==> src/rtl/dma_bus_arbiter_pkg.sv <==
// Shared types and constants for the DMA bus arbiter.
package dma_pkg;

  // Arbiter FSM states
  typedef enum logic [2:0] {
    IDLE    = 3'd0,
    DRAIN   = 3'd1,
    GRANT   = 3'd2,
    RELEASE = 3'd3,
    FAULT   = 3'd4
  } dma_state_e;

  // One DMA burst is 12 words of 16 bits
  localparam int DMA_BURST_WORDS = 12;
  localparam int WORD_SIZE       = 16;

  // The CPU is held off in every state except IDLE
  function automatic logic stall_for(input dma_state_e s);
    return (s != IDLE);
  endfunction

endpackage

==> src/rtl/dma_bus_arbiter_irq_latch.sv <==
// Rising-edge detector plus set/ack level latch for a device interrupt.
// A held-high event input yields one set only; set beats a same-cycle ack.
module irq_latch (
  input  logic clk,
  input  logic rst,
  input  logic evt,
  input  logic ack,
  output logic irq
);

  logic evt_q, evt_d;
  logic irq_q, irq_d;
  logic rise;

  // Edge detect against last cycle's sample; set has priority over ack
  always_comb begin
    rise  = evt & ~evt_q;
    evt_d = evt;
    irq_d = irq_q;
    if (rise)     irq_d = 1'b1;
    else if (ack) irq_d = 1'b0;
  end

  // Event history and interrupt level registers
  always_ff @(posedge clk or posedge rst) begin
    if (rst) begin
      evt_q <= 1'b0;
      irq_q <= 1'b0;
    end else begin
      evt_q <= evt_d;
      irq_q <= irq_d;
    end
  end

  assign irq = irq_q;

endmodule

==> src/rtl/dma_bus_arbiter.sv <==
// CPU / DMA bus arbiter: grants the bus to the DMA only when no CPU
// data access is in flight, stalls the CPU while the DMA owns the bus,
// takes the bus back on a grant overrun, and latches the DMA-done IRQ.
module dma_bus_arbiter
  import dma_pkg::*;
#(
  parameter int MAX_GRANT = DMA_BURST_WORDS,
  parameter int CNT_W     = 4
) (
  input  logic             CLK,
  input  logic             RST,
  input  logic             BR,
  input  logic             dma_end,
  input  logic             cpu_busy,
  input  logic             cpu_irq_ack,
  output logic             BG,
  output logic             cpu_stall,
  output logic             cpu_irq,
  output logic             bus_err,
  output logic [CNT_W-1:0] grant_cnt
);

  localparam logic [CNT_W-1:0] CNT_MAX = CNT_W'(MAX_GRANT);

  dma_state_e       state_q, state_d;
  logic [CNT_W-1:0] grant_cnt_q, grant_cnt_d;
  logic [CNT_W-1:0] cnt_inc;
  logic             bg_q, bg_d;
  logic             stall_q, stall_d;
  logic             bus_err_q, bus_err_d;

  // Next-state logic. The overrun test uses the count including the
  // current grant cycle, so BG is high for at most MAX_GRANT cycles.
  always_comb begin
    state_d = state_q;
    cnt_inc = (grant_cnt_q == CNT_MAX) ? grant_cnt_q : grant_cnt_q + CNT_W'(1);
    case (state_q)
      IDLE: begin
        if (BR) state_d = cpu_busy ? DRAIN : GRANT;
      end
      DRAIN: begin
        if (!BR)           state_d = IDLE;
        else if (!cpu_busy) state_d = GRANT;
      end
      GRANT: begin
        if (!BR)                  state_d = RELEASE;
        else if (cnt_inc == CNT_MAX) state_d = FAULT;
      end
      RELEASE: state_d = IDLE;
      FAULT: begin
        if (!BR) state_d = RELEASE;
      end
      default: state_d = IDLE;
    endcase
  end

  // Grant counter, registered outputs and sticky overrun flag
  always_comb begin
    grant_cnt_d = grant_cnt_q;
    case (state_q)
      IDLE, DRAIN: grant_cnt_d = '0;
      GRANT:       grant_cnt_d = cnt_inc;
      default:     grant_cnt_d = grant_cnt_q;
    endcase
    if ((state_d == GRANT) && (state_q != GRANT)) grant_cnt_d = '0;

    bg_d      = (state_d == GRANT);
    stall_d   = stall_for(state_d);
    bus_err_d = bus_err_q | ((state_q == GRANT) && (state_d == FAULT));
  end

  // State and output registers, asynchronously cleared
  always_ff @(posedge CLK or posedge RST) begin
    if (RST) begin
      state_q     <= IDLE;
      grant_cnt_q <= '0;
      bg_q        <= 1'b0;
      stall_q     <= 1'b0;
      bus_err_q   <= 1'b0;
    end else begin
      state_q     <= state_d;
      grant_cnt_q <= grant_cnt_d;
      bg_q        <= bg_d;
      stall_q     <= stall_d;
      bus_err_q   <= bus_err_d;
    end
  end

  irq_latch u_dma_irq (
    .clk (CLK),
    .rst (RST),
    .evt (dma_end),
    .ack (cpu_irq_ack),
    .irq (cpu_irq)
  );

  assign BG        = bg_q;
  assign cpu_stall = stall_q;
  assign bus_err   = bus_err_q;
  assign grant_cnt = grant_cnt_q;

endmodule
==> config.mk <==
export PLATFORM = ihp-sg13g2
export DESIGN_NAME = dma_bus_arbiter
export DESIGN_NICKNAME = d
export VERILOG_FILES = /design/src/rtl/dma_bus_arbiter_pkg.sv /design/src/rtl/dma_bus_arbiter_irq_latch.sv /design/src/rtl/dma_bus_arbiter.sv
export SDC_FILE = /design/constraint.sdc
export NUM_CORES = 1
export LEC_CHECK = 0
export BUFFER_PORTS_ARGS = -buffer_cell sg13g2_buf_2
export CORE_AREA = 20 20 83 86
export CTS_BUF_LIST = sg13g2_buf_2
export DETAILED_ROUTE_END_ITERATION = 7
export DIE_AREA = 0 0 103 106
export SLEW_MARGIN = 20
export SYNTH_ARGS = -nofsm -noshare
export SYNTH_HDL_FRONTEND = slang
export SYNTH_SLANG_ARGS = --single-unit
==> constraint.sdc <==
create_clock -name CLK -period 1.8 [get_ports CLK]
set_clock_uncertainty 0.2 [all_clocks]
set_input_delay 0.18 -clock CLK [delete_from_list [all_inputs] [get_ports CLK]]
set_output_delay 0.18 -clock CLK [all_outputs]
set_load 0.02 [all_outputs]
==> ihp-sg13g2_excerpts/config.mk <==
# From ihp-sg13g2/config.mk (excerpt)
# A value set with ?= is a default, which the design's own settings replace.
export DONT_USE_CELLS += \
sg13g2_lgcp_1 \
sg13g2_sighold \
sg13g2_slgcp_1 \
sg13g2_dfrbp_2
export CORE_MARGIN ?= 17.5
export PLACE_DENSITY ?= 0.65
export MIN_ROUTING_LAYER    ?= Metal2
export MAX_ROUTING_LAYER    ?= Metal5
==> ihp-sg13g2_excerpts/tech.lef <==
# From ihp-sg13g2/lef/sg13g2_tech.lef (excerpt)
LAYER Metal1
  TYPE ROUTING ;
  DIRECTION HORIZONTAL ;
  PITCH 0.42 ;
  WIDTH 0.16 ;
END Metal1
LAYER Metal2
  TYPE ROUTING ;
  DIRECTION VERTICAL ;
  PITCH 0.48 ;
  WIDTH 0.20 ;
END Metal2
LAYER Metal3
  TYPE ROUTING ;
  DIRECTION HORIZONTAL ;
  PITCH 0.42 ;
  WIDTH 0.20 ;
END Metal3
LAYER Metal4
  TYPE ROUTING ;
  DIRECTION VERTICAL ;
  PITCH 0.48 ;
  WIDTH 0.20 ;
END Metal4
LAYER Metal5
  TYPE ROUTING ;
  DIRECTION HORIZONTAL ;
  PITCH 0.42 ;
  WIDTH 0.20 ;
END Metal5
# From ihp-sg13g2/lef/sg13g2_stdcell.lef (excerpt)
SITE CoreSite
  CLASS CORE ;
  SIZE 0.48 BY 3.78 ;
END CoreSite
==> ihp-sg13g2_excerpts/setRC.tcl <==
# From ihp-sg13g2/setRC.tcl (excerpt)
# Resistance in kohm and capacitance in pF, per um of wire. Final timing uses extracted values instead.
set_layer_rc -layer Metal2 -resistance 2.53519E-03 -capacitance 1.69121E-04
set_layer_rc -layer Metal3 -resistance 1.54329E-03 -capacitance 1.82832E-04
set_layer_rc -layer Metal4 -resistance 6.31424E-04 -capacitance 1.66454E-04
set_layer_rc -layer Metal5 -resistance 6.84051E-04 -capacitance 8.57431E-05
set_wire_rc -signal -resistance 2.07259E-03 -capacitance 1.73072E-04
set_wire_rc -clock -resistance 2.48603E-03 -capacitance 1.44812E-04
==> ihp-sg13g2_excerpts/cells.lib <==
/* An excerpt, not the whole library; the values are those that the flow read. It holds, for a
   selection of cell families, the type with the most instances after synthesis of the first run.
   Some cells of the worst setup path after layout of the first run are included. Delay tables are
   given for some arcs of that path, cut to the rows and columns near its slews and loads. Where
   several tables fit an arc's edges, the slowest sets its delay; tables that set no delay on this
   path are left out. The other tables are samples, cut to their first index points. Other cells,
   attributes and tables are omitted. */
/* ihp-sg13g2/lib/sg13g2_stdcell_typ_1p20V_25C.lib */
library (sg13g2_stdcell_typ_1p20V_25C) {
  delay_model : table_lookup;
  capacitive_load_unit (1,pf);
  leakage_power_unit : "1pW";
  time_unit : "1ns";
  voltage_unit : "1V";
  nom_temperature : 25;
  nom_voltage : 1.2;
  operating_conditions (sg13g2_stdcell_typ_1p20V_25C) {
    process : 1;
    temperature : 25;
    voltage : 1.2;
  }
  lu_table_template (TIMING_DELAY_7x7ds1) {
    variable_1 : input_net_transition;
    variable_2 : total_output_net_capacitance;
  }
  power_lut_template (passive_POWER_7x1ds1) {
    variable_1 : input_transition_time;
  }
  cell (sg13g2_buf_1) {
    area : 7.2576;
    pin (X) {
      direction : "output";
      function : "A";
      max_capacitance : 0.3;
      timing () {
        related_pin : "A";
        timing_sense : positive_unate;
        timing_type : combinational;
        cell_rise (TIMING_DELAY_7x7ds1) {
          index_1 ("0.0186, 0.0966");
          index_2 ("0.001, 0.0234, 0.039");
          values ( \
            "0.0497009, 0.115315, 0.158891", \
            "0.0829743, 0.149228, 0.192875" \
          );
        }
      }
    }
    pin (A) {
      direction : "input";
      capacitance : 0.00226339;
    }
  }
  cell (sg13g2_dfrbpq_1) {
    area : 48.9888;
    cell_leakage_power : 510.516;
    pin (Q) {
      direction : "output";
      function : "IQ";
      max_capacitance : 0.3;
      timing () {
        related_pin : "CLK";
        timing_sense : non_unate;
        timing_type : rising_edge;
        cell_rise (TIMING_DELAY_7x7ds1) {
          index_1 ("0.0186, 0.0966, 0.174");
          index_2 ("0.001, 0.0234");
          values ( \
            "0.156312, 0.221556", \
            "0.193883, 0.259702", \
            "0.219552, 0.28525" \
          );
        }
      }
    }
    pin (CLK) {
      direction : "input";
      capacitance : 0.00276968;
      internal_power () {
        rise_power (passive_POWER_7x1ds1) {
          index_1 ("0.0186, 0.0966");
          values ( \
            "0.0110468, 0.0106605" \
          );
        }
      }
    }
    pin (D) {
      direction : "input";
      capacitance : 0.00141962;
    }
    pin (RESET_B) {
      direction : "input";
      capacitance : 0.00508666;
    }
    ff (IQ,IQN) {
      clear : "RESET_B'";
      clocked_on : "CLK";
      next_state : "D";
    }
  }
  cell (sg13g2_inv_1) {
    area : 5.4432;
    pin (Y) {
      direction : "output";
      function : "!(A)";
      max_capacitance : 0.3;
      timing () {
        related_pin : "A";
        timing_sense : negative_unate;
        timing_type : combinational;
        cell_rise (TIMING_DELAY_7x7ds1) {
          index_1 ("0.0966, 0.174, 0.3294");
          index_2 ("0.001, 0.0234");
          values ( \
            "0.0398334, 0.127379", \
            "0.0494593, 0.16103", \
            "0.06145, 0.213087" \
          );
        }
      }
    }
    pin (A) {
      direction : "input";
      capacitance : 0.00286745;
    }
  }
  cell (sg13g2_nand2_1) {
    area : 7.2576;
    cell_leakage_power : 81.2456;
    pin (Y) {
      direction : "output";
      function : "!(A*B)";
      max_capacitance : 0.3;
    }
    pin (A) {
      direction : "input";
      capacitance : 0.00288593;
    }
    pin (B) {
      direction : "input";
      capacitance : 0.00297812;
    }
  }
  cell (sg13g2_nand2b_1) {
    area : 9.072;
    pin (Y) {
      direction : "output";
      function : "!(!A_N*B)";
      max_capacitance : 0.3;
      timing () {
        related_pin : "B";
        timing_sense : negative_unate;
        timing_type : combinational;
        cell_fall (TIMING_DELAY_7x7ds1) {
          index_1 ("0.0186, 0.0966, 0.174");
          index_2 ("0.0234, 0.039");
          values ( \
            "0.132506, 0.196462", \
            "0.167966, 0.232847", \
            "0.198831, 0.266945" \
          );
        }
      }
    }
    pin (A_N) {
      direction : "input";
      capacitance : 0.00224218;
    }
    pin (B) {
      direction : "input";
      capacitance : 0.00302537;
    }
  }
  cell (sg13g2_nand4_1) {
    area : 10.8864;
    pin (Y) {
      direction : "output";
      function : "!(A*B*C*D)";
      max_capacitance : 0.3;
      timing () {
        related_pin : "C";
        timing_sense : negative_unate;
        timing_type : combinational;
        cell_fall (TIMING_DELAY_7x7ds1) {
          index_1 ("0.0966, 0.174");
          index_2 ("0.001, 0.0234");
          values ( \
            "0.10484, 0.287102", \
            "0.122763, 0.31317" \
          );
        }
      }
    }
    pin (A) {
      direction : "input";
      capacitance : 0.00287103;
    }
    pin (B) {
      direction : "input";
      capacitance : 0.00301034;
    }
    pin (C) {
      direction : "input";
      capacitance : 0.00302907;
    }
    pin (D) {
      direction : "input";
      capacitance : 0.00299934;
    }
  }
  cell (sg13g2_o21ai_1) {
    area : 9.072;
    cell_leakage_power : 126.64;
    pin (Y) {
      direction : "output";
      function : "!((A1+A2)*B1)";
      max_capacitance : 0.3;
      timing () {
        related_pin : "B1";
        timing_sense : negative_unate;
        timing_type : combinational;
        when : "(!A1 * A2)";
        cell_rise (TIMING_DELAY_7x7ds1) {
          index_1 ("0.0186, 0.0966, 0.174");
          index_2 ("0.001, 0.0234");
          values ( \
            "0.0262113, 0.103863", \
            "0.049992, 0.147256", \
            "0.0625123, 0.18345" \
          );
        }
      }
    }
    pin (A1) {
      direction : "input";
      capacitance : 0.00337155;
    }
    pin (A2) {
      direction : "input";
      capacitance : 0.0033406;
    }
    pin (B1) {
      direction : "input";
      capacitance : 0.00320963;
    }
  }
}
==> Word level (Yosys, flattened, before mapping) <==
Index checks and enable logic that the tools add are counted.
{ "op_classes": {"n_addsub": 1, "n_eq_ne": 8, "muxes": 13, "n_bitwise": 3, "n_reduce_logical": 7} }
{ "op_table": {"columns": ["operator", "count"], "rows": [
  ["two-way mux 3 bit", 6],
  ["case mux 3 bit (4 select lines)", 1],
  ["equality test 4 bit, second input constant", 2],
  ["two-way mux 4 bit", 2],
  ["case mux 4 bit (2 select lines)", 1],
  ["equality test 3 x 2 -> 1 bit, second input constant", 2],
  ["equality test 3 bit, second input constant", 2],
  ["nonzero test 3 bit", 2],
  ["adder 4 x 1 -> 4 bit, second input constant", 1],
  ["equality test 3 x 1 -> 1 bit, second input constant", 1],
  ["logical NOT 3 bit", 1],
  ["inequality test 3 x 2 -> 1 bit, second input constant", 1],
  ["logical AND 1 bit", 2],
  ["two-way mux 1 bit", 2],
  ["two-way mux 2 bit", 1],
  ["nonzero test 2 bit", 1],
  ["OR reduction 2 bit", 1],
  ["AND 1 bit", 1],
  ["inverter 1 bit", 1],
  ["bitwise OR 1 bit", 1]
]} }
{ "totals": {"register_bits": 12, "in_bits": 6, "out_inout_bits": 8, "elab_cells": 39} }

==> Depth between registers and ports, before layout <==
Gate-level depths: netlist of the first run.
{ "logic_depth": {"depth_word": 9, "ltp_mapped": 4, "ltp_nobuf": 4} }

==> Cells and area by module <==
Synthesis of the first run repeated with hierarchy kept, for this count alone.
{ "unflattened": {"cells_unflattened": 64, "hier_area_um2": 1090.3} }
{ "modules_own_cells": {"columns": ["mod", "instances", "cells_per_inst", "area_per_inst_um2", "seq_area_each_um2"], "rows": [
  ["dma_bus_arbiter", 1, 58, 961.5, 489.9],
  ["irq_latch", 1, 6, 128.8, 98.0]
]} }

==> Least setup slack after synthesis of the first run <==
OpenSTA, ideal clock, no wires.
{ "synth_timing": {"kind": "register to register", "from": "register grant_cnt_q[0] (netlist: grant_cnt[0])", "to": "register grant_cnt_q[3] (netlist: grant_cnt[3])", "setup_ns": 0.119, "arrival_ns": 0.742, "required_time_ns": 1.481, "slack_ns": 0.739, "stages_incl_launch_ff": 5, "n_path_buf": 0, "period_less_slack_ns": 1.061, "path_cell_list": "dfrbpq_1 nor2b_2 nand3_1 a21o_1 a21o_1"} }
{ "synth_between": {"elab_chain_len": 9, "word_cells_on_any_way": 12, "cone_classes": "1 x add/sub; 3 x eq/ne; 6 x mux; 2 x reduce/logical"} }
{ "synth_rtl": {"columns": ["element", "line_no", "text"], "rows": [
  ["from (decl)", "dma_bus_arbiter.sv:26", "logic [CNT_W-1:0] grant_cnt_q, grant_cnt_d;"],
  ["from (signal assigned)", "dma_bus_arbiter.sv:82", "grant_cnt_q <= grant_cnt_d;"],
  ["adder 4 x 1 -> 4 bit or equality test 4 bit (tied branches)", "dma_bus_arbiter.sv:36", "cnt_inc = (grant_cnt_q == CNT_MAX) ? grant_cnt_q : grant_cnt_q + CNT_W'(1);"],
  ["two-way mux 4 bit *", "dma_bus_arbiter.sv:36", null],
  ["equality test 4 bit", "dma_bus_arbiter.sv:47", "else if (cnt_inc == CNT_MAX) state_d = FAULT;"],
  ["two-way mux 3 bit", "dma_bus_arbiter.sv:47", null],
  ["two-way mux 3 bit", "dma_bus_arbiter.sv:46", "if (!BR) state_d = RELEASE;"],
  ["case mux 3 bit (4 select lines)", "dma_bus_arbiter.sv:37", "case (state_q)"],
  ["equality test 3 x 2 -> 1 bit", "dma_bus_arbiter.sv:65", "if ((state_d == GRANT) && (state_q != GRANT)) grant_cnt_d = '0;"],
  ["logical AND 1 bit", "dma_bus_arbiter.sv:65", null],
  ["nonzero test 3 bit (no source line) or two-way mux 4 bit (tied branches)", null, null]
]} }
Mark *: on every way between the ends. The rest lies on a longest branch, timed or not.
A chain may end at the register's enable or synchronous reset.

==> Worst setup path after layout of the first run <==
{ "layout_timing": {"from": "register state_q[1]", "to": "register grant_cnt_q[0] (netlist: grant_cnt[0])"} }
{ "layout_between": {"elab_chain_len": 6, "word_cells_on_any_way": 18, "cone_classes": "5 x eq/ne; 9 x mux; 4 x reduce/logical"} }
{ "layout_rtl": {"columns": ["element", "line_no", "text"], "rows": [
  ["from (decl)", "dma_bus_arbiter.sv:25", "dma_state_e state_q, state_d;"],
  ["from (signal assigned)", "dma_bus_arbiter.sv:81", "state_q <= state_d;"],
  ["two-way mux 3 bit, on equally long branches", "dma_bus_arbiter.sv:47, dma_bus_arbiter.sv:43", null],
  ["two-way mux 3 bit, on equally long branches", "dma_bus_arbiter.sv:46, dma_bus_arbiter.sv:42", null],
  ["case mux 3 bit (4 select lines)", "dma_bus_arbiter.sv:37", null],
  ["equality test 3 x 2 -> 1 bit", "dma_bus_arbiter.sv:65", null],
  ["logical AND 1 bit", "dma_bus_arbiter.sv:65", null],
  ["nonzero test 3 bit (no source line) or two-way mux 4 bit (tied branches)", null, null]
]} }
Several ways; a longest one is shown, not always the timed one.

==> Cells and area after synthesis of the first run, for the excerpt's cell types <==
{ "synth_cells_by_type": {"columns": ["cell", "count", "total_area_um2"], "rows": [
  ["dfrbpq_1", 12, 587.9],
  ["o21ai_1", 7, 63.5],
  ["nand2_1", 7, 50.8],
  ["inv_1", 6, 32.7],
  ["nand2b_1", 5, 45.4],
  ["nand4_1", 2, 21.8],
  ["other types (11)", 23, 228.6],
  ["all cells", 62, 1030.5]
]} }

==> Slew, load and delay along the final worst setup path of the first run <==
With extracted wires. A load is pins plus wire; the timer also models wire resistance, so a delay can differ from the table's value at that load.
{ "layout_launch": {"kind": "register to register", "launch_clock_arrival_ns": 0.1592} }
{ "layout_arcs": {"columns": ["cell", "arc", "edges", "input_wire_delay_ns", "input_transition_ns", "load_pF", "cell_delay_ns"], "rows": [
  ["dfrbpq_1", "CLK to Q", "rise to rise", 0.0000, 0.0595, 0.0200, 0.2314],
  ["buf_1", "A to X", "rise to rise", 0.0002, 0.0885, 0.0189, 0.1322],
  ["nand2b_1", "B to Y", "rise to fall", 0.0001, 0.0850, 0.0252, 0.1699],
  ["inv_1", "A to Y", "fall to rise", 0.0004, 0.1546, 0.0179, 0.1264],
  ["nand4_1", "C to Y", "rise to fall", 0.0002, 0.1072, 0.0041, 0.1326],
  ["o21ai_1", "B1 to Y", "fall to rise", 0.0000, 0.0894, 0.0022, 0.0529]
]} }
{ "layout_path_end": {"arrival_ns": 1.0056, "required_time_ns": 1.6382, "slack_ns": 0.6327} }

==> reports/qor.txt, run 1 <==
FLOORPLANNING
-------------------------------------------------------------------------------------
Inserted tap cell count                                                             0
Die Y                                                                          106 µm
Initial cell density of the core                                                27.3%
Die width                                                                      103 µm
Area of the core region                                                      3770 µm²
Die ar.                                                                    10,900 µm²
Number of placed I/O pins                                                          14
Rows                                                                               16

SETUP PATH
-------------------------------------------------------------------------------------
Endpoint arrival time on the critical path                                    1.01 ns
Req. time, crit path                                                          1.64 ns
Worst Reg-to-Reg Cells                                                              5
Element type at the critical path start                                     flip-flop
CP endpoint kind                                                            flip-flop
Worst Path Max Fanout                                                               6
Setup slack, reg-to-reg                                                       0.63 ns
Worst setup path category                                                flip-flop to flip-flop

DETAILED ROUTING
-------------------------------------------------------------------------------------
Routed vias/inst                                                                 5.78
Count of routing violations after the opening detailed-route iteration             17
Number of routed nets with antenna violations                                       0
1st-pass router iterations                                                          3
Remaining DRCs                                                                      0
Via Count                                                                         480
DR WL/cell                                                                    23.0 µm
WL final                                                                      1910 µm

CLOCK TREE
-------------------------------------------------------------------------------------
# H-tree levels                                                                     1
Root buffer cell                                                                buf_2
Clock network latency to the later pin of the worst-skew pair                 0.17 ns
Post-cts sizing count                                                               0
Clock buffers created by TritonCTS                                                  3
Post-CTS Setup Bufs                                                                 0
CTS max path bufs                                                                   2
Clock-pin slew on the worst setup and hold paths                              0.06 ns
Clock net sink count                                                               12
Hold-fix buffers at CTS                                                             3
Clock tree from TritonCTS                                                        done

STA
-------------------------------------------------------------------------------------
Worst Tran Pin Value                                                         0.195 ns
Worst slew margin relative to its limit                                         92.2%
Max-fanout violation count                                                          0
RSZ-0062 raised after global routing                                            false
Share of the clock period used by the worst path after layout                   64.9%
Pins Over Slew Limit                                                                0
Total Neg Setup Slack                                                            0 ns
Setup violations, final                                                             0
Time the worst path needs with I/O delays and setup                           1.17 ns
Final Hold Slack                                                            0.0160 ns
Final Hold Fails                                                                    0
Highest attainable clock frequency                                            857 MHz

FINAL LAYOUT
-------------------------------------------------------------------------------------
Most frequent standard cell in the layout excluding fill and tap cells          buf_2
Fillers                                                                           257
Most frequent cells in the layout                                        16 x buf_2, 12 x dfrbpq_1, 7 x o21ai_1, 7 x nand2_1, 6 x inv_1
Area growth from synthesis to layout                                            20.2%
Number of antenna cells inserted                                                    0
Final nets                                                                         91
Fraction of final layout cells sized beyond drive strength 1                    20.5%

POWER
-------------------------------------------------------------------------------------
Leak                                                                           163 nW
Power density over the cells                                               642 nW/µm²
Highest ir drop seen on vdd                                                 0.00210 V

YOSYS
-------------------------------------------------------------------------------------
Synth Warn #                                                                        1
Number of nets produced by synthesis                                               68
Cells after synthesis                                                              62
Sequential cell area fraction in the yosys report                               57.0%
Syn_area_per_cell                                                            16.6 µm²
Flop and latch count out of synthesis                                              12
Cells taking the most area after synthesis                               dfrbpq_1 57%, o21ai_1 6.2%, nand2_1 4.9%, a21o_1 4.9%, a21oi_1 4.4%
Post-synth top area cell                                                     dfrbpq_1
Unique cell type count in the Yosys netlist                                        17
Total standard cell area after synthesis                                     1030 µm²
Proportion of netlist area held by the largest area contributor                 57.0%

FLOW RUN
-------------------------------------------------------------------------------------
Max Cap Violations                                                                  0

MIN PATH
-------------------------------------------------------------------------------------
Worst min-delay path category                                            primary input to flip-flop
Hold Path Cell Cnt                                                                  3

GLOBAL ROUTING
-------------------------------------------------------------------------------------
Global route total overflow                                                         0
Number of antenna violations at the first check in global routing                   0
Global Route Usage Sum                                                          2.62%
Wire length of the first global-routing pass                                  3100 µm
Largest net degree at the start of global routing                                   9
Number of global-route vias before repair                                         480

OUTCOME
-------------------------------------------------------------------------------------
Outcome                                                                     completed

PLACEMENT
-------------------------------------------------------------------------------------
Final weighted congestion in routability-driven placement                       0.497
Half-perimeter wire length after detailed placement                           1460 µm
IO buf count                                                                       13

[sequential cells by signal (all words and copies together) (netlist names)]
register	count
BG	1
bus_err	1
cpu_stall	1
grant_cnt	4
state_q	3
u_dma_irq.evt_q	1
u_dma_irq.irq	1
[per-stage QoR]
stage / std cells / util, % / setup slack (ns) / total power, mW / instance area, µm²
after floorplan: 62 / - / 0.739 / 0.637 / 1030
after global placement: 77 / 30.8 / 0.716 / 0.710 / 1160
after detailed placement: 77 / 30.8 / 0.663 / 0.718 / 1160
after CTS: 83 / 32.8 / 0.650 / 0.804 / 1240
after global routing: 83 / 32.8 / 0.533 / 0.839 / 1240
final: 83 / 32.8 / 0.633 / 0.796 / 1240
[worst max-delay path, cell delays in order (launching register included)]
cell and delay (ns):
dfrbpq_1 0.23, buf_1 0.13, nand2b_1 0.17, inv_1 0.13, nand4_1 0.13, o21ai_1 0.05
[power breakdown]
group | internal (mW) | switching, mW
Sequential | 0.448 | 0.0410
Clock | 0.0333 | 0.0509
Combinational | 0.102 | 0.121
Total | 0.583 | 0.213
[synth_stat cells]
cell,instances
a21o_1,4
a21oi_1,5
a22oi_1,1
and2_1,2
dfrbpq_1,12
inv_1,6
nand2_1,7
nand2b_1,5
nand3_1,1
nand3b_1,1
nand4_1,2
nor2_1,2
nor2b_1,3
nor2b_2,1
nor3_1,2
o21ai_1,7
or2_1,1
[layer usage]
layer | wire, µm | share of wire, % | global-route usage [%] | up-vias
Metal4 | 7 | 0.37 | 0 | 0
Metal3 | 894 | 47 | 4.21 | 2
Metal1 | - | - | - | 264
Metal5 | 0 | 0 | 0 | -
Metal2 | 1000 | 53 | 6.62 | 214
[worst paths after layout]
check                                start         endpoint
max                             state_q[1]     grant_cnt[0]
min                               cpu_busy       state_q[0]
max reg2reg                     state_q[1]     grant_cnt[0]
min reg2reg                u_dma_irq.evt_q    u_dma_irq.irq
max in group asynchronous              RST     grant_cnt[0]
min in group asynchronous              RST  u_dma_irq.evt_q
[cells by family (layout without fill, tap and decap cells)]
group,Yosys count,after routing,synth area share [%]
AOI/OAI and AO/OA,17,17,16.5
buffers and inverters,6,27,3.17
DFF,12,12,57.0
and+or+nand+nor,27,27,23.2
[layout make-up]
type                            count  area (µm²)  area share, %
Sequential cell                    12         588           47.4
Multi-Input combinational cell     44         410           33.1
Timing Repair Buffer               18         181           14.6
Inverter                            6        32.7           2.64
Clock buffer                        3        27.2           2.20
Note: power is estimated with default switching activity, not from simulation.
==> run 2: changes to the inputs <==
- ABC_AREA: default -> 1
- clock period: 1.8 -> 1.1 ns (I/O delays scaled with it)
==> run 2 against run 1 <==
- the flow now finishes with violations (setup timing)
- critical path depth grew 2
- power up 96%
- worst setup slack got worse by 0.64 ns
- maximum frequency rose by 5.0%
- wire length is 2.8% higher
- hold slack gained 0.080 ns
- via count rose by 5.4%
- flip-flop and latch count unchanged
- count of clock-buffer cells in the layout stayed put
- final cell count rose by 13%
- critical path type unchanged
- highest routed layer unchanged
==> reports/qor.txt, run 2 <==
GLOBAL ROUTING
-------------------------------------------------------------------------------------
Number of antenna violations at the first check in global routing                   0   unchanged
Largest net degree at the start of global routing                                   8   -1
Number of global-route vias before repair                                         492   +2.5%
Global route total overflow                                                         0   unchanged
Global Route Usage Sum                                                          2.49%   -0.13 points
Wire length of the first global-routing pass                                  2930 µm   -5.6%

YOSYS
-------------------------------------------------------------------------------------
Cells taking the most area after synthesis                               dfrbpq_1 56%, inv_1 6.3%, nand2_1 6.3%, nand3_1 5.2%, o21ai_1 4.4%
Flop and latch count out of synthesis                                              12   unchanged
Proportion of netlist area held by the largest area contributor                 56.4%   -0.60 points
Top cells by instance count after synthesis                              12 x dfrbpq_1, 12 x inv_1, 9 x nand2_1
Commonest register cell after synthesis                                      dfrbpq_1
Sequential cell area fraction in the yosys report                               56.4%   -0.60 points
Unique cell type count in the Yosys netlist                                        18   +1
Post-synth top area cell                                                     dfrbpq_1
Syn_area_per_cell                                                            15.8 µm²   -5.1%
Synth Warn #                                                                        1   unchanged
Number of nets produced by synthesis                                               72   +5.9%
Total standard cell area after synthesis                                     1040 µm²   +1.1%
Cells after synthesis                                                              66   +6.5%

FLOORPLANNING
-------------------------------------------------------------------------------------
Number of placed I/O pins                                                          14   unchanged
Initial cell density of the core                                                27.6%   +0.29 points
Inserted tap cell count                                                             0   unchanged
Die ar.                                                                    10,900 µm²   unchanged
Rows                                                                               16   unchanged
Area of the core region                                                      3770 µm²   unchanged
Die Y                                                                          106 µm   unchanged
Die width                                                                      103 µm   unchanged

STA
-------------------------------------------------------------------------------------
Worst Tran Pin Value                                                         0.209 ns   +0.0138 ns
RSZ-0062 raised after global routing                                             true
Pins Over Slew Limit                                                                0   unchanged
Final Hold Fails                                                                    0   unchanged
Max-fanout violation count                                                          0   unchanged
Setup violations, final                                                             1   +1
Highest attainable clock frequency                                            900 MHz   +5.0%
Share of the clock period used by the worst path after layout                    101%   +36 points
Final worst slack                                                          -0.0115 ns   -0.644 ns
Worst slew margin relative to its limit                                         91.7%   -0.55 points
Time the worst path needs with I/O delays and setup                           1.11 ns   -0.0559 ns

POWER
-------------------------------------------------------------------------------------
Net switching power                                                          0.471 mW   +120%
Relative contribution of combinational cells to total power                     36.1%   +8.1 points
Seq pwr share                                                                   54.7%   -6.7 points
Total power consumption of the routed design                                  1.56 mW   +96%
Clock Power Share                                                                9.1%   -1.5 points
Sw Ratio                                                                        30.2%   +3.5 points
Leak                                                                           160 nW   -1.9%
Highest ir drop seen on vdd                                                 0.00465 V   +120%
Power density over the cells                                              1160 nW/µm²   +81%
Internal power component                                                      1.09 mW   +87%

FINAL LAYOUT
-------------------------------------------------------------------------------------
Final nets                                                                        102   +12%
Most frequent cells in the layout                                        17 x buf_2, 12 x inv_1, 9 x dfrbpq_1, 7 x nand2_1
Area growth from synthesis to layout                                            28.7%
Max FFs per register                                                                4   unchanged
Util after Layout                                                               35.5%   +2.7 points
Fraction of final layout cells sized beyond drive strength 1                    33.0%   +12 points
Most frequent standard cell in the layout excluding fill and tap cells          buf_2
Number of antenna cells inserted                                                    0   unchanged

CLOCK TREE
-------------------------------------------------------------------------------------
CTS max path bufs                                                                   2   unchanged
Clock-pin slew on the worst setup and hold paths                              0.07 ns   about the same
Root buffer cell                                                                buf_2
Clock net sink count                                                               12   unchanged
Clock network latency to the later pin of the worst-skew pair                 0.17 ns   about the same
Clock buffers created by TritonCTS                                                  3   unchanged
Clock tree from TritonCTS                                                        done
# H-tree levels                                                                     1   unchanged

DETAILED ROUTING
-------------------------------------------------------------------------------------
DR WL/cell                                                                    20.8 µm   -9.2%
Via Count                                                                         506   +5.4%
Number of routed nets with antenna violations                                       0   unchanged
WL final                                                                      1960 µm   +2.8%
Sum of routed wire segments on Metal2                                         1050 µm   +5.0%
Count of routing violations after the opening detailed-route iteration             25   +8
DR WL Metal4                                                                    98 µm   +1300%
1st-pass router iterations                                                          4   +1
Routed length on Metal3                                                        806 µm   -9.8%
Top Layer Used                                                                 Metal4
Remaining DRCs                                                                      0   unchanged
Routed vias/inst                                                                 5.38   -6.9%

MIN PATH
-------------------------------------------------------------------------------------
Worst min-delay path category                                            flip-flop to flip-flop
Hold path startpoint                                                          bus_err
Hold-critical path endpoint                                                   bus_err
Hold Path Cell Cnt                                                                  1   -2

SETUP PATH
-------------------------------------------------------------------------------------
Worst Reg-to-Reg Cells                                                              7   +2
Worst setup path category                                                flip-flop to flip-flop
Worst flop-to-flop path startpoint                                         state_q[1]
Endpoint arrival time on the critical path                                    0.97 ns   -0.04 ns
Req. time, crit path                                                          0.96 ns   -0.68 ns
CP endpoint kind                                                            flip-flop
Worst Path Max Fanout                                                               3   -3
Reg-to-reg critical path endpoint                                           cpu_stall
Element type at the critical path start                                     flip-flop
Setup slack, reg-to-reg                                                      -0.01 ns   -0.64 ns

PLACEMENT
-------------------------------------------------------------------------------------
Worst slack after detailed placement                                       0.00660 ns   -0.656 ns
IO buf count                                                                       13   unchanged
Half-perimeter wire length after detailed placement                           1470 µm   +0.72%
Final weighted congestion in routability-driven placement                       0.477   -4.0%

FLOW RUN
-------------------------------------------------------------------------------------
Max Cap Violations                                                                  0   unchanged

OUTCOME
-------------------------------------------------------------------------------------
Outcome                                                                  finished with violations
Failing checks                                                           setup timing

## run 2: worst max path at each step
| stage | from | endpoint | slack (ns) |
|---|---|---|---|
| 2_1_floorplan | grant_cnt[0] | cpu_stall | 0.04 |
| 3_3_place_gp | grant_cnt[0] | bus_err | 0.01 |
| 3_5_place_dp | grant_cnt[0] | bus_err | 0.007 |
| 4_1_cts | grant_cnt[2] | bus_err | 0.006 |
| 5_1_grt | grant_cnt[1] | bus_err | -0.08 |
| 6_report | state_q[1] | cpu_stall | -0.01 |
## run 2: final cells by class
| type | instances | area (µm²) |
|---|---|---|
| clock buffer | 3 | 27.2 |
| inverter | 13 | 72.6 |
| sequential | 12 | 593 |
| timing repair buffer | 25 | 259 |
| fill | 251 | 2430 |
| multi-input combinational | 41 | 388 |
## run 2: stage by stage
stage	instance area, µm²	setup TNS (ns)	hold slack [ns]	cells
4_1_cts	1290	0	0.104	88
6_report	1340	-0.0115	0.0956	94
5_1_grt	1340	-0.406	0.118	94
2_1_floorplan	1040	0	-0.0578	66
3_3_place_gp	1190	0	0.0103	81
3_5_place_dp	1190	0	0.0107	81
## run 2: worst max-delay path, stage by stage (launching register included)
cell	delay [ns]
dfrbpq_1	0.21
inv_2	0.04
nor3_2	0.05
buf_1	0.07
o21ai_1	0.17
nand2_2	0.09
nor3_1	0.12
nand2_1	0.06
## run 2: kinds of logic (layout without fill, tap and decap cells)
family / Yosys count / in the layout / share of synthesized area (%)
DFF: 12 / 12 / 56.4
buffers and inverters: 13 / 41 / 6.97
xor gates and xnor gates: 1 / 1 / 1.39
AOI/OAI and AO/OA: 7 / 7 / 6.79
and+or+nand+nor: 33 / 33 / 28.4
## run 2: power groups by stage
stage	clock, mW	combinational, mW	sequential, mW
global route	0.160	0.628	0.870
CTS	0.146	0.490	0.847
detailed placement	0	0.474	0.854
floorplan	0	0.263	0.901
finish	0.143	0.564	0.854
global placement	0	0.469	0.850
## run 2: metal layers
| metal | track usage [%] | up-vias |
|---|---|---|
| Metal1 | - | 276 |
| Metal5 | 0 | - |
| Metal3 | 4.05 | 15 |
| Metal2 | 6.25 | 215 |
| Metal4 | 0 | 0 |
## run 2: timing repair
action,CTS,global route
endpoints found under the hold margin,8,0
resized for setup,2,3
setup buffers,0,7
hold buffers,4,0
setup endpoints to repair,2,9
pin swaps,0,3
==> run 3: changes to the inputs <==
- ABC_AREA: 1 -> default
- BUFFER_PORTS_ARGS: -buffer_cell sg13g2_buf_2 -> -buffer_cell sg13g2_buf_1
==> run 3 against run 2 <==
- the run ends with hold timing unresolved
- combinational power decreased by 36%
- via count decreased by 3.6%
- hold slack got worse by 0.098 ns
==> reports/qor.txt, run 3 (same netlist as run 1, synthesis figures left out) <==
CLOCK TREE
-------------------------------------------------------------------------------------
Root buffer cell                                                                buf_2
Clock-pin slew on the worst setup and hold paths                              0.07 ns   about the same
Clock net sink count                                                               12   unchanged
Clock network latency to the later pin of the worst-skew pair                 0.18 ns   about the same
Clock buffers created by TritonCTS                                                  3   unchanged
# H-tree levels                                                                     1   unchanged
Post-CTS Setup Bufs                                                                 0   unchanged
CTS max path bufs                                                                   2   unchanged
Clock tree from TritonCTS                                                        done

FLOORPLANNING
-------------------------------------------------------------------------------------
Inserted tap cell count                                                             0   unchanged
Die width                                                                      103 µm   unchanged
Die Y                                                                          106 µm   unchanged
Area of the core region                                                      3770 µm²   unchanged
Number of placed I/O pins                                                          14   unchanged
Initial cell density of the core                                                27.3%   -0.29 points
Die ar.                                                                    10,900 µm²   unchanged
Rows                                                                               16   unchanged

MIN PATH
-------------------------------------------------------------------------------------
Worst min-delay path category                                            primary input to async pin

GLOBAL ROUTING
-------------------------------------------------------------------------------------
Wire length of the first global-routing pass                                  3030 µm   +3.4%
Global Route Usage Sum                                                          2.69%   +0.19 points
Global route total overflow                                                         0   unchanged
Largest net degree at the start of global routing                                   9   +1
Number of antenna violations at the first check in global routing                   0   unchanged
Number of global-route vias before repair                                         506   +2.8%

DETAILED ROUTING
-------------------------------------------------------------------------------------
Sum of routed wire segments on Metal2                                          968 µm   -8.2%
Count of routing violations after the opening detailed-route iteration             43   +72%
Number of routed nets with antenna violations                                       0   unchanged
Remaining DRCs                                                                      0   unchanged
DR WL Metal4                                                                    42 µm   -57%
Routed vias/inst                                                                 5.55   +3.0%
1st-pass router iterations                                                          4   unchanged
Routed length on Metal3                                                        873 µm   +8.3%
DR WL/cell                                                                    21.4 µm   +2.7%
WL final                                                                      1880 µm   -3.9%
Via Count                                                                         488   -3.6%

STA
-------------------------------------------------------------------------------------
Final Hold Fails                                                                    3   +3
Worst slew margin relative to its limit                                         94.0%   +2.3 points
Highest attainable clock frequency                                            952 MHz   +5.8%
Pins Over Slew Limit                                                                0   unchanged
Worst Tran Pin Value                                                         0.151 ns   -0.0581 ns
Final Hold Slack                                                          -0.00227 ns   -0.0979 ns
Share of the clock period used by the worst path after layout                   95.5%   -5.5 points
Setup violations, final                                                             0   -1
RSZ-0062 raised after global routing                                            false
Total Neg Setup Slack                                                            0 ns   +0.0115 ns
Time the worst path needs with I/O delays and setup                           1.05 ns   -0.0609 ns
Max-fanout violation count                                                          0   unchanged

PLACEMENT
-------------------------------------------------------------------------------------
Half-perimeter wire length after detailed placement                           1500 µm   +2.1%
Final weighted congestion in routability-driven placement                       0.498   +4.3%
IO buf count                                                                       13   unchanged

SETUP PATH
-------------------------------------------------------------------------------------
Cell Chain, Critical Path                                                nor2b_2, nand3_1, a21o_1, a21o_1
Reg-to-reg critical path endpoint                                        grant_cnt[3]
Endpoint arrival time on the critical path                                    0.93 ns   -0.04 ns
Worst Path Max Fanout                                                               5   +2
Master of the slowest instance on the critical path                          dfrbpq_1
Source of the critical timing path                                       grant_cnt[0]
Req. time, crit path                                                          0.97 ns   about the same
Most common cell on crit path                                                  a21o_1
Setup slack, reg-to-reg                                                       0.05 ns   +0.06 ns
Worst flop-to-flop path startpoint                                       grant_cnt[0]
Worst Reg-to-Reg Cells                                                              4   -3
Worst setup path category                                                flip-flop to flip-flop
Timing endpoint of the critical path                                     grant_cnt[3]
Delay of the slowest critical-path stage                                      0.23 ns   +0.02 ns
CP endpoint kind                                                            flip-flop
Element type at the critical path start                                     flip-flop

POWER
-------------------------------------------------------------------------------------
Total power consumption of the routed design                                  1.31 mW   -16%
Leak                                                                           160 nW   +0.42%
Power density over the cells                                              1040 nW/µm²   -11%
Highest ir drop seen on vdd                                                 0.00515 V   +11%

FLOW RUN
-------------------------------------------------------------------------------------
Max Cap Violations                                                                  0   unchanged

OUTCOME
-------------------------------------------------------------------------------------
Failing checks                                                            hold timing
Outcome                                                                  finished with violations

FINAL LAYOUT
-------------------------------------------------------------------------------------
Most frequent cells in the layout                                        18 x buf_1, 11 x dfrbpq_1, 7 x o21ai_1, 7 x nand2_1, 6 x inv_1
Area growth from synthesis to layout                                            22.7%
Number of antenna cells inserted                                                    0   unchanged
Fraction of final layout cells sized beyond drive strength 1                    6.82%   -26 points
Util after Layout                                                               33.5%   -2.0 points
Final nets                                                                         96   -5.9%
Most frequent standard cell in the layout excluding fill and tap cells          buf_1
Fillers                                                                           260   +3.6%
Max FFs per register                                                                4   unchanged

run 3: cell count changes in the layout (fill, tap and decap cells not counted), moves of 5 or more:
cell     delta
inv_1       -6
nand2_2     -6
buf_2      -13
nand3_1     -5
a21oi_1     +5
buf_1      +12
run 3: worst max-delay path, delay by kind of cell, from the launching register on:
| family | cells | cell delay, ns |
|---|---|---|
| flip-flops | 1 | 0.23 |
| AND/OR/NAND/NOR | 2 | 0.27 |
| AO/OA/AOI/OAI | 2 | 0.25 |
run 3: metrics by stage:
stage,setup slack (ns),cells,cell area [µm²]
after detailed placement,0.0467,81,1170
after floorplan,0.0392,62,1030
after CTS,0.0401,88,1260
after global placement,0.0912,81,1170
final,0.0494,88,1260
after global routing,0.000782,88,1260
run 3: report_power, final:
part	switching, mW	internal [mW]
clock	0.0926	0.0548
combinational	0.197	0.162
sequential	0.0712	0.735
run 3: metal layers:
layer / part of all wire [%] / vias to the layer above / global-route usage, %
Metal5: 0 / - / 0
Metal4: 2.2 / 0 / 0
Metal3: 46 / 8 / 4.44
Metal2: 51 / 210 / 6.62
Metal1: - / 270 / -
run 3: timing repair:
action,in CTS,in global routing
endpoints found under the hold margin,7,0
endpoints found under the setup margin,0,2
hold buffers,4,0
resized for setup,0,1
run 3: how the worst min path moves through the flow:
stage	startpoint	endpoint	depth (start not counted)
final	RST	u_dma_irq.evt_q	2
after global routing	RST	u_dma_irq.evt_q	2
after CTS	RST	u_dma_irq.evt_q	2
after detailed placement	dma_end	u_dma_irq.evt_q	1
after global placement	dma_end	u_dma_irq.evt_q	1
after floorplan	dma_end	u_dma_irq.evt_q	0
run 3: final cells by class:
| cell class | count | area [µm²] | share of cell area, % |
|---|---|---|---|
| Timing Repair Buffer | 23 | 205 | 16.2 |
| Sequential cell | 12 | 590 | 46.6 |
| Inverter | 6 | 32.7 | 2.58 |
| Multi-Input combinational cell | 44 | 410 | 32.4 |
| Clock buffer | 3 | 27.2 | 2.15 |
